`src/rtl/writeback_arbiter.sv`:
```
// rtl/writeback_arbiter.sv - round-robin merge of ALU results and queued load results onto the register-file write port
module writeback_arbiter #(
    parameter int DEPTH = 2,
    parameter int DW    = 8,
    parameter int AW    = 2
) (
    input  logic                       clk,
    input  logic                       reset,
    input  logic                       alu_valid,
    input  logic [AW-1:0]              alu_addr,
    input  logic [DW-1:0]              alu_data,
    output logic                       alu_ready,
    input  logic                       mem_valid,
    input  logic [AW-1:0]              mem_addr,
    input  logic [DW-1:0]              mem_data,
    output logic                       mem_ready,
    output logic                       write_enable,
    output logic [AW-1:0]              write_addr,
    output logic [DW-1:0]              write_data,
    output logic [(1<<AW)-1:0]         pending,
    output logic [$clog2(DEPTH+1)-1:0] fifo_count
);

    localparam int PW   = (DEPTH > 1) ? $clog2(DEPTH) : 1;
    localparam int CW   = $clog2(DEPTH + 1);
    localparam int NREG = 1 << AW;

    typedef enum logic {
        GRANT_ALU = 1'b0,
        GRANT_MEM = 1'b1
    } grant_t;

    grant_t         last_grant;
    logic [AW-1:0]  fifo_addr [DEPTH];
    logic [DW-1:0]  fifo_data [DEPTH];
    logic [DEPTH-1:0] entry_valid;
    logic [PW-1:0]  wr_ptr;
    logic [PW-1:0]  rd_ptr;
    logic [CW-1:0]  count;

    logic fifo_empty;
    logic push;
    logic pop;
    logic alu_grant;

    assign fifo_empty = (count == '0);
    assign mem_ready  = (count != CW'(DEPTH));
    // Arbitration looks only at registered state, so neither ready depends on its own valid.
    assign alu_ready  = fifo_empty || (last_grant == GRANT_MEM);
    assign alu_grant  = alu_valid && alu_ready;
    assign pop        = !fifo_empty && !alu_grant;
    assign push       = mem_valid && mem_ready;
    assign fifo_count = count;

    always_comb begin
        pending = '0;
        for (int i = 0; i < DEPTH; i++) begin
            if (entry_valid[i]) begin
                pending = pending | (NREG'(1) << fifo_addr[i]);
            end
        end
    end

    always_ff @(posedge clk) begin
        if (push) begin
            fifo_addr[wr_ptr] <= mem_addr;
            fifo_data[wr_ptr] <= mem_data;
        end
    end

    always_ff @(posedge clk) begin
        if (reset) begin
            wr_ptr       <= '0;
            rd_ptr       <= '0;
            count        <= '0;
            entry_valid  <= '0;
            last_grant   <= GRANT_MEM;
            write_enable <= 1'b0;
            write_addr   <= '0;
            write_data   <= '0;
        end else begin
            if (push) begin
                wr_ptr <= (wr_ptr == PW'(DEPTH - 1)) ? '0 : wr_ptr + 1'b1;
            end
            if (pop) begin
                rd_ptr <= (rd_ptr == PW'(DEPTH - 1)) ? '0 : rd_ptr + 1'b1;
            end
            // Push and pop never touch the same slot: a full FIFO refuses pushes.
            for (int i = 0; i < DEPTH; i++) begin
                if (push && (wr_ptr == PW'(i))) begin
                    entry_valid[i] <= 1'b1;
                end else if (pop && (rd_ptr == PW'(i))) begin
                    entry_valid[i] <= 1'b0;
                end
            end
            if (push && !pop) begin
                count <= count + 1'b1;
            end else if (pop && !push) begin
                count <= count - 1'b1;
            end

            if (alu_grant) begin
                last_grant   <= GRANT_ALU;
                write_enable <= 1'b1;
                write_addr   <= alu_addr;
                write_data   <= alu_data;
            end else if (pop) begin
                last_grant   <= GRANT_MEM;
                write_enable <= 1'b1;
                write_addr   <= fifo_addr[rd_ptr];
                write_data   <= fifo_data[rd_ptr];
            end else begin
                write_enable <= 1'b0;
            end
        end
    end

endmodule

```
`config.mk`:
```
export PLATFORM = ihp-sg13g2
export DESIGN_NAME = writeback_arbiter
export DESIGN_NICKNAME = d
export VERILOG_FILES = /design/src/rtl/writeback_arbiter.sv
export SDC_FILE = /design/constraint.sdc
export NUM_CORES = 1
export LEC_CHECK = 0
export BUFFER_PORTS_ARGS = -buffer_cell sg13g2_buf_2
export CORE_AREA = 20 20 105 108
export DETAILED_ROUTE_END_ITERATION = 10
export DIE_AREA = 0 0 125 128
export PLACE_DENSITY = 0.87
export RECOVER_POWER = 25
export SKIP_LAST_GASP = 1
export SYNTH_ARGS = -nofsm -noshare
export SYNTH_HDL_FRONTEND = slang
export SYNTH_SLANG_ARGS = --single-unit
```
`constraint.sdc`:
```
create_clock -name clk -period 1.01 [get_ports clk]
set_clock_uncertainty 0.15 [all_clocks]
set_input_delay 0.303 -clock clk [delete_from_list [all_inputs] [get_ports clk]]
set_output_delay 0.303 -clock clk [all_outputs]
set_load 0.005 [all_outputs]
```
## Word level (Yosys, flattened, before mapping)

Memory sizes are Yosys's and may differ from the RTL's. A register that Yosys moved wholly into a read port is not among the register bits.
Index checks and enable logic that the tools add are counted.

- Register bits after elaboration: 18
- Bits in writable memories: 20
- Memories kept: 2

- Add/sub/neg operators: 4
- Equality and inequality tests: 1
- Shift operators: 2
- Mux-type cells: 24
- Bitwise gates (word level): 3
- Reduce and logical (&&, ||, !) cells: 19

Memories:

| memory | words | width | rd ports | clocked after Yosys merged registers in | write ports | RTL line | source |
|---|---|---|---|---|---|---|---|
| fifo_data | 2 | 8 | 1 | 1 | 1 | 35 | `logic [DW-1:0] fifo_data [DEPTH];` |
| fifo_addr | 2 | 2 | 3 | 1 | 1 | 34 | `logic [AW-1:0] fifo_addr [DEPTH];` |

Operator list:

| kind | number |
|---|---|
| $mux 1 | 16 |
| $mux 8 | 2 |
| $logic_and 1x1->1 | 9 |
| $mux 2 | 4 |
| $mux 4 | 2 |
| $reduce_bool 2->1 | 4 |
| $shl 1x2->4 const A | 2 |
| $logic_not 1->1 | 4 |
| $or 4x4->4 | 1 |
| $add 1x1->1 const B | 2 |
| $add 2x1->2 const B | 1 |
| $logic_not 2->1 | 1 |
| $ne 2x2->1 const B | 1 |
| $not 1->1 | 2 |
| $sub 2x1->2 const B | 1 |
| $logic_or 1x1->1 | 1 |

## Depth between registers and ports, before layout

Gate-level depths: netlist of the first run.

- Word-level depth: 8
- Gate-level depth with buffers: 5

## Worst setup path after synthesis of the first run

No wires, ideal clock.

- Kind: reg2reg
- Start point: reg count[0] (netlist: fifo_count[0])
- End point: mem fifo_addr[0][1]
- Setup time: 122 ps
- Arrival time: 778 ps
- Required time: 738 ps
- Setup slack: -40 ps
- Stages on the path, launching flop included: 6
- Path buffers: 1
- Period minus slack after synthesis: 1050 ps
- Path through: dfrbpq_1 > nand2b_2 > nand2_2 > nor2_1 > buf_4 > mux2_1

- Cells in the longest elaborated chain, start to end: 4

RTL lines:

| element | RTL line | source |
|---|---|---|
| start: declaration | 39 | `logic [CW-1:0] count;` |
| start signal: assignment | 97 | `count <= count + 1'b1;` |
| start signal: assignment | 99 | `count <= count - 1'b1;` |
| $ne 2x2->1 | 47 | `assign mem_ready = (count != CW'(DEPTH));` |
| via mem_ready | 16 | `output logic mem_ready,` |
| $logic_and 1x1->1 | 52 | `assign push = mem_valid && mem_ready;` |
| $mux 1 | 65 | `if (push) begin` |
| $mux 1 (not written as such) | 66 | `fifo_addr[wr_ptr] <= mem_addr;` |
| end: declaration | 34 |  |

The timed path passes the listed nets, and every way through them passes these cells.

## Worst setup path after layout of the first run

- Start point: reg count[1] (netlist: fifo_count[1])
- End point: out alu_ready

- Cells in the longest elaborated chain, start to end: 2

RTL lines:

| element | RTL line | source |
|---|---|---|
| $logic_not 2->1 | 46 | `assign fifo_empty = (count == '0);` |
| $logic_or 1x1->1 | 49 | `assign alu_ready = fifo_empty \|\| (last_grant == GRANT_MEM);` |
| end: declaration | 12 | `output logic alu_ready,` |

Every way passes these cells.

==> out/metrics.csv, run 1 <==
stage,metric,value,unit
floorplanning,die area,16000,um2
floorplanning,top-level I/O count,43,
timing,Final Hold Viols,0,
status,outcome,finished with violations,
power_and_ir_drop,combinational group share of total power,0.149,
critical_path,crit-path max cell delay,0.22,ns
grt,initial antenna violation count,0,
synthesis,Synth Instances,170,
cts,CTS tree,built,
grt,global-route wire length before repair,10.2,mm
timing,fin. max-slew vios,0,
route,initial drt markers,88,
floorplanning,die width,125,um
timing,RSZ-0062 raised after global routing,yes,
route,Vias,1493,
critical_path,CP endpoint kind,primary output,
synthesis,Post-Synthesis Cell Area,3410,um2
critical_path,R2R Setup Slk,-0.17,ns
critical_path,Crit path arrival time,0.74,ns
critical_path,Critical path origin,fifo_count[1],
grt,GR Overflow Total,0,
route,Routed WL,6.72,mm
timing,worst hold slack,0.125,ns
critical_path,Worst Path Max Fanout,4,
synthesis,register area share after synthesis,0.561,
route,DRC violation count after routing,0,
synthesis,largest family of logic cells by synthesized area,multiplexers,
synthesis,XOR/XNOR Fraction of Synth Area,0.00426,
critical_path,critical path type,flip-flop to primary output,
synthesis,post-synthesis compound-gate area fraction,0.121,
cts,Clock transition at path regs,0.04,ns
floorplanning,Starting Density,0.485,
timing,Tcrit/Tclk final,1.18,
synthesis,"count leader, synth",dfrbpq_1,
placement,number of port buffers,42,
finish,nets,311,
route,detailed-route vias per instance,5.11,
route,Metal2 WL,3.72,mm
power_and_ir_drop,P per Cell Area,819,nW/um2
cts,CTS Buffer Depth,2,
floorplanning,Well Taps,0,
synthesis,Synth area leader,dfrbpq_1,
power_and_ir_drop,Lkg Pwr,0.183,uW
run,number of max-cap violations,0,
critical_path,Critical Path RT,0.56,ns
synthesis,Post-synth top cells,"dfrbpq_1 (39), mux2_1 (31), nand2_1 (19)",
critical_path,worst path cell trace,nor2_2 -> or2_2 -> buf_8,
placement,placed cells,266,
grt,GRT Total Usage,0.0588,
synthesis,area fraction of the dominant cell type after synthesis,0.561,
synthesis,Simple-Gate Fraction of Synth Area,0.113,
floorplanning,Rows,22,
timing,Final WS setup,-0.184,ns
grt,pin count of the biggest net entering global routing,9,
power_and_ir_drop,Int Power,3110,uW
critical_path,Critical-path top delay cell,dfrbpq_2,
cts,Clock Latency Late Sink,0.23,ns
cts,CTS buffer count,9,
synthesis,prevailing post-synth register cell,dfrbpq_1,
finish,ANT cells,0,
timing,Worst-Margin Slew,0.255,ns
timing,minimum clock period,1.19,ns
grt,vias in the first global route,1612,
cts,H-tree depth,3,
power_and_ir_drop,Psw,683,uW
synthesis,synth top area cells,"dfrbpq_1 (56%), mux2_1 (17%), o21ai_1 (4.8%)",
power_and_ir_drop,Seq pwr share,0.654,
timing,Max Freq,0.837,GHz
cts,Root Driver,buf_4,
synthesis,Yosys reg bits,39,
status,failing checks,setup timing,
finish,area grow syn2layout,36.0,%
finish,Sequential cell area,1930,um2
timing,final setup vio count,36,
route,DRT Pass-1 Iters,4,
timing,max-fanout violation count,0,
route,Final ANT Viol Nets,0,
min_path,worst hold start,mem_data[1],
route,wire per inst,23.0,um
floorplanning,Core Region,7030,um2
floorplanning,die height,128,um
placement,dpl hpwl,5.11,mm
synthesis,multiplexer area fraction after synthesis,0.165,
min_path,Hold/Removal Path Class,primary input to flip-flop,
power_and_ir_drop,Sw Share,0.180,
finish,fraction of layout instances using a drive strength above 1,0.308,
critical_path,reg2reg start,fifo_count[0],
critical_path,Critical Path Start Type,flip-flop,
synthesis,Syn Area/Cell,20.0,um2
timing,relative slew slack,0.898,
cts,CTS Sinks,39,
power_and_ir_drop,VDD IR max,6.77,mV
route,wire length on Metal3,2.89,mm
synthesis,Synth Warn #,1,
finish,Final Non-Filler Cells,292,
finish,filler cell count,338,
route,DR WL Metal4,102,um
power_and_ir_drop,Clock power frac,0.197,
finish,area occupied by multi-input gates,1410,um2
synthesis,Synth cell types,26,
placement,RD Place Congestion,0.502,
## per-layer routing
| layer | part of all wire | track usage | vias to the layer above |
|---|---|---|---|
| Metal3 | 0.43 | 0.0910 | 20 |
| Metal1 | - | - | 837 |
| Metal2 | 0.55 | 0.153 | 636 |
| Metal5 | 0 | 0 | - |
| Metal4 | 0.015 | 0 | 0 |
## power by group through the flow
stage	Sequential, uW	Clock [uW]	Combinational, uW
5_1_grt	2500	841	621
4_1_cts	2480	777	532
2_1_floorplan	2460	0	331
3_5_place_dp	2500	0	496
6_report	2480	747	567
3_3_place_gp	2490	0	479
## sequential cells by signal (all words and copies together) (netlist names), named ones only
signal        cells
write_enable      1
last_grant        1
write_data        8
wr_ptr            1
entry_valid       2
rd_ptr            1
fifo_data        16
fifo_count        2
write_addr        2
fifo_addr         4
## kinds of logic after synthesis
group	count (synthesis)
simple gates	45
compound gates	41
flops	39
mux	31
buf+inv	12
xor+xnor	1
other cells	1
## worst max-delay path: cells and delay by family, from the launching register on
| family | cells | cell delay, ns |
|---|---|---|
| DFF | 1 | 0.22 |
| and+or+nand+nor | 2 | 0.22 |
| buffers and inverters | 1 | 0.08 |
## final timing paths
path                          end  cells past startpoint
setup / recovery        alu_ready                      3
hold reg to reg     write_addr[0]                      2
hold / removal    fifo_data[1][1]                      2
setup reg to reg  fifo_data[1][6]                      6
## metrics by stage
stage               cell area [um2]  power [uW]  setup WS [ns]   util  TNS [ns]
floorplan                      3700        2790        -0.0163      -   -0.0163
global placement               4190        2970         -0.118  0.596     -2.84
detailed placement             4190        2990         -0.152  0.596     -3.44
CTS                            4500        3790         -0.183  0.640     -2.34
global route                   4640        3960         -0.232  0.660     -6.70
finish                         4640        3800         -0.184  0.660     -4.51
## cell type report
type | instances | area share
clock buffer | 15 | 0.0376
tie | 39 | 0.0611
multi-input combinational | 118 | 0.305
inverter | 4 | 0.00470
clock inverter | 1 | 0.00117
sequential | 39 | 0.416
timing repair buffer | 76 | 0.175
## placed cells by master (no fill, tap or decap)
master     n
nand2_2    1
nand3_1    3
a21oi_2    3
nor2_1     2
tiehi     39
o21ai_1   18
a22oi_1    5
nand2_1   19
buf_2     50
nor2_2     3
nor2b_2    1
or2_2      1
nand2b_2   1
mux2_1    31
xnor2_1    1
dfrbpq_2  10
buf_8      8
dfrbpq_1  29
a21oi_1    9
buf_16     1
nor4_2     1
a221oi_1   5
nand3b_1   1
nor2b_1    7
a21o_1     1
buf_4      9
buf_1     23
or2_1      1
and2_2     1
nand2b_1   3
inv_1      5
## repair_timing
item                                    4_1_cts  5_1_grt
hold buffers                                  0        0
endpoints found under the setup margin       20       46
gates resized for setup                      17       18
hold endpoints to repair                      0        0
pin swaps                                     8       18
setup buffers                                 9        4
(Power assumes the default switching activity.)
==> inputs of run 2 (changes only) <==
Settings changed: CORE_AREA 20 20 105 108 to 20 20 107 110, DIE_AREA 0 0 125 128 to 0 0 127 130, PLACE_DENSITY 0.87 to 0.84.
==> out/metrics.csv, run 2 (synthesis gave the netlist of run 1 again) <==
stage,metric,value,unit
grt,global-route wire length before repair,9.79,mm
finish,Final Util,0.616,
finish,"commonest non-fill, non-tap cell in the layout",buf_2,
min_path,worst hold start,mem_addr[1],
timing,minimum clock period,1.22,ns
timing,Worst-Margin Slew,0.153,ns
run,number of max-cap violations,0,
floorplanning,Core Region,7510,um2
grt,initial antenna violation count,0,
timing,worst hold slack,0.126,ns
route,Vias,1535,
critical_path,CP endpoint kind,primary output,
grt,GRT Total Usage,0.0544,
route,DRT Pass-1 Iters,4,
cts,H-tree depth,3,
floorplanning,Well Taps,0,
route,DRC violation count after routing,0,
grt,Most Crowded Layer GR,Metal2,
power_and_ir_drop,P per Cell Area,823,nW/um2
placement,number of port buffers,42,
critical_path,Critical Path RT,0.56,ns
finish,area occupied by multi-input gates,1400,um2
finish,area grow syn2layout,35.8,%
route,Final ANT Viol Nets,0,
finish,max reg flops,16,
timing,Final WS setup,-0.210,ns
power_and_ir_drop,total power,3810,uW
critical_path,Worst Path Max Fanout,3,
critical_path,Critical Path Start Type,flip-flop,
route,detailed-route vias per instance,5.19,
cts,CTS Sinks,39,
power_and_ir_drop,VDD IR max,5.75,mV
finish,fraction of layout instances using a drive strength above 1,0.304,
cts,Clock Latency Late Sink,0.22,ns
cts,CTS buffer count,9,
floorplanning,die height,130,um
critical_path,crit-path max cell delay,0.20,ns
finish,highest-count cells in the layout ignoring fill and taps,"buf_2 (52), tiehi (39), mux2_1 (31)",
finish,biggest regs,"fifo_data x16, write_data x8, fifo_addr x4",
timing,aggregate negative setup slack,-2.28,ns
critical_path,Crit path arrival time,0.77,ns
timing,relative slew slack,0.939,
min_path,Hold/Removal Path Class,primary input to flip-flop,
timing,final setup vio count,34,
placement,dpl hpwl,5.02,mm
critical_path,"CP delay by family, top",flip-flops,
floorplanning,Rows,23,
critical_path,WP buf/inv,1,
placement,RD Place Congestion,0.493,
grt,GRT Metal2 Usage,0.148,
status,outcome,finished with violations,
cts,Root Driver,buf_4,
floorplanning,Starting Density,0.454,
finish,ANT cells,0,
finish,Sequential cell area,1930,um2
route,Routed WL,6.63,mm
grt,GR Overflow Total,0,
floorplanning,top-level I/O count,43,
status,failing checks,setup timing,
floorplanning,die width,127,um
timing,fin. max-slew vios,0,
finish,filler cell count,373,
grt,GRT Metal4 Usage,0,
grt,pin count of the biggest net entering global routing,9,
timing,max-fanout violation count,0,
timing,Tcrit/Tclk final,1.21,
power_and_ir_drop,Lkg Pwr,0.214,uW
grt,vias in the first global route,1544,
critical_path,critical path type,flip-flop to primary output,
critical_path,Critical-path top delay cell,dfrbpq_2,
cts,Clock transition at path regs,0.05,ns
finish,nets,316,
route,wire per inst,22.4,um
cts,CTS tree,built,
grt,Metal3 Use GR,0.0777,
floorplanning,die area,16500,um2
placement,pre-CTS WS,-0.125,ns
route,initial drt markers,102,
timing,RSZ-0062 raised after global routing,yes,
finish,Biggest register,fifo_data,
timing,Max Freq,0.820,GHz
critical_path,worst path cell trace,nor2b_2 -> nand2_1 -> o21ai_1 -> buf_2,
critical_path,reg2reg start,fifo_count[0],
cts,CTS Buffer Depth,2,
timing,Final Hold Viols,0,
critical_path,Critical path origin,entry_valid[1],
-- run 2: cell count changes in the layout (fill, tap and decap cells not counted), sizes merged --
cell,delta
buf,+4
-- run 2: report_power, final --
part           total (uW)  switching [uW]  internal [uW]
logic                 579             233            345
registers            2490             107           2380
clock network         746             360            385
total                3810             700           3110
-- run 2: cell type report --
cell class                 count  share of cell area
tie                           39              0.0612
clock inverter                 1             0.00118
multi-input combinational    118               0.303
clock buffer                  14              0.0361
inverter                       4             0.00471
sequential                    39               0.416
timing repair buffer          81               0.177
-- run 2: per-layer routing --
layer   wire length [um]  vias to the layer above
Metal2              3880                      662
Metal1                 -                      846
Metal3              2600                       27
Metal4               152                        0
Metal5                 0                        -
-- run 2: path summary, 6_finish.rpt --
| path | slack (ns) | cells after the start | to |
|---|---|---|---|
| worst min register to register | 0.13 | 2 | write_data[0] |
| worst min-delay path | 0.13 | 2 | fifo_addr[1][1] |
| worst max register to register | -0.07 | 5 | fifo_data[1][3] |
| worst max-delay path | -0.21 | 4 | pending[0] |
-- run 2: per-stage QoR --
stage | instances | area [um2]
after global placement | 265 | 4210
after floorplan | 208 | 3700
final | 296 | 4630
after CTS | 285 | 4470
after detailed placement | 265 | 4210
after global routing | 296 | 4630
-- run 2: timing repair --
action                                  in CTS  in global routing
endpoints found under the setup margin      17                 45
cloned                                       0                  0
hold endpoints to repair                     0                  0
setup buffers                                6                 14
resized for setup                           15                 15
hold buffers                                 0                  0
pin swaps                                    3                 20
-- run 2: worst register-to-register path, stage delays in order (launching register included) --
cell and delay (ns):
dfrbpq_2 0.20, nand2b_2 0.09, buf_2 0.09, nand3_1 0.14, buf_2 0.15, mux2_1 0.14
==> inputs of run 3 (changes only) <==
Settings changed: CELL_PAD_IN_SITES_DETAIL_PLACEMENT set to 0, CELL_PAD_IN_SITES_GLOBAL_PLACEMENT set to 1, CORE_AREA 20 20 107 110 to 20 20 114 117, DIE_AREA 0 0 127 130 to 0 0 134 137, PLACE_DENSITY 0.84 to 0.87.
==> out/metrics.csv, run 3 (synthesis gave the netlist of run 1 again) <==
stage,metric,value,unit
finish,highest-count cells in the layout ignoring fill and taps,"buf_2 (53), tiehi (39), mux2_1 (31)",
critical_path,reg2reg start,fifo_count[0],
timing,Final WS setup,-0.177,ns
finish,"commonest non-fill, non-tap cell in the layout",buf_2,
critical_path,Critical path origin,entry_valid[1],
placement,pre-CTS WS,-0.155,ns
grt,GR Overflow Total,0,
finish,filler cell count,477,
critical_path,Crit path arrival time,0.73,ns
route,Routed WL,6.45,mm
grt,global-route wire length before repair,10.1,mm
cts,Clock Latency Late Sink,0.23,ns
placement,RD Place Congestion,0.515,
power_and_ir_drop,P per Cell Area,813,nW/um2
floorplanning,die height,137,um
floorplanning,Core Region,8490,um2
critical_path,CP endpoint kind,primary output,
route,detailed-route vias per instance,4.98,
min_path,worst hold start,mem_data[5],
route,wire per inst,21.9,um
floorplanning,Well Taps,0,
route,DR WL Metal4,21,um
placement,dpl hpwl,5.03,mm
critical_path,critical path type,flip-flop to primary output,
critical_path,WP buf/inv,1,
floorplanning,die width,134,um
timing,final setup vio count,34,
finish,fraction of layout instances using a drive strength above 1,0.330,
cts,CTS Sinks,39,
route,initial drt markers,68,
cts,CTS Buffer Depth,2,
cts,hold-fix buffers at CTS,0,
route,DRC violation count after routing,0,
grt,vias in the first global route,1632,
grt,initial antenna violation count,0,
timing,aggregate negative setup slack,-3.31,ns
grt,GRT Total Usage,0.0512,
finish,area grow syn2layout,36.0,%
critical_path,Critical Path RT,0.56,ns
timing,relative slew slack,0.939,
grt,pin count of the biggest net entering global routing,9,
min_path,Hold/Removal Path Class,primary input to flip-flop,
cts,Clock transition at path regs,0.04,ns
cts,CTS tree,built,
critical_path,worst path cell trace,nor2b_2 -> nand2_1 -> o21ai_1 -> buf_2,
critical_path,Critical Path Start Type,flip-flop,
cts,CTS buffer count,9,
floorplanning,Starting Density,0.401,
route,Final ANT Viol Nets,0,
finish,biggest regs,"fifo_data x16, write_data x8, fifo_addr x4",
timing,RSZ-0062 raised after global routing,yes,
finish,Final Util,0.546,
timing,Tcrit/Tclk final,1.18,
route,Metal2 WL,3.56,mm
cts,H-tree depth,3,
timing,Max Freq,0.842,GHz
timing,fin. max-slew vios,0,
floorplanning,Rows,24,
timing,Worst-Margin Slew,0.154,ns
power_and_ir_drop,VDD IR max,10.8,mV
floorplanning,die area,18400,um2
critical_path,"CP delay by family, top",flip-flops,
finish,ANT cells,0,
critical_path,Worst Path Max Fanout,3,
timing,max-fanout violation count,0,
timing,Final Hold Viols,0,
route,Vias,1465,
critical_path,Critical-path top delay cell,dfrbpq_2,
status,outcome,finished with violations,
finish,nets,314,
route,DRT Pass-1 Iters,4,
critical_path,crit-path max cell delay,0.20,ns
placement,number of port buffers,42,
status,failing checks,setup timing,
route,wire length on Metal3,2.87,mm
floorplanning,top-level I/O count,43,
finish,Biggest register,fifo_data,
cts,Root Driver,buf_4,
timing,minimum clock period,1.19,ns
run,number of max-cap violations,0,
finish,max reg flops,16,
power_and_ir_drop,Lkg Pwr,0.268,uW
-- run 3: cell count changes in the layout (fill, tap and decap cells not counted), sizes merged --
cell  delta
buf      -2
-- run 3: area by class of cell --
type                    instances  area [um2]  share of cell area
flip-flops and latches         39        1930               0.416
inverters                       4        21.8             0.00470
clock inverters                 1        5.44             0.00117
tie cells                      39         283              0.0611
clock buffers                  14         167              0.0360
repair buffers                 79         813               0.175
multi-input cells             118        1420               0.306
-- run 3: metal layers --
metal	global-route usage	up-vias	share of wire
Metal3	0.0827	8	0.44
Metal2	0.127	621	0.55
Metal5	0	-	0
Metal4	0	0	0.0033
Metal1	-	836	-
-- run 3: worst paths after layout --
kind | endpoint | slack, ns | cells past startpoint
worst max-delay path | pending[1] | -0.18 | 4
worst min-delay path | fifo_data[1][5] | 0.12 | 2
worst max register to register | fifo_data[1][7] | -0.13 | 6
worst min register to register | write_addr[0] | 0.14 | 2
-- run 3: worst register-to-register path, stage by stage, from the launching register on --
cell      delay [ns]
dfrbpq_2        0.21
nand2b_2        0.10
buf_1           0.09
buf_8           0.08
nand3_1         0.12
buf_4           0.14
mux2_1          0.14
-- run 3: where the power goes --
group	internal, uW	total (uW)	switching (uW)
logic	332	556	224
registers	2380	2480	97.1
clock network	385	738	353
total	3100	3770	674
-- run 3: timing repair --
item | 4_1_cts | 5_1_grt
setup buffers | 7 | 4
pin swaps | 8 | 15
gates resized for setup | 16 | 22
endpoints found under the setup margin | 34 | 43
-- run 3: stage by stage --
stage / total power [uW] / hold slack (ns) / area, um2 / instances
6_report: 3770 / 0.121 / 4640 / 294
5_1_grt: 3940 / 0.0963 / 4640 / 294
4_1_cts: 3770 / 0.111 / 4540 / 294
3_5_place_dp: 3000 / 0.128 / 4240 / 272
3_3_place_gp: 2980 / 0.124 / 4240 / 272
2_1_floorplan: 2790 / 0.120 / 3700 / 208
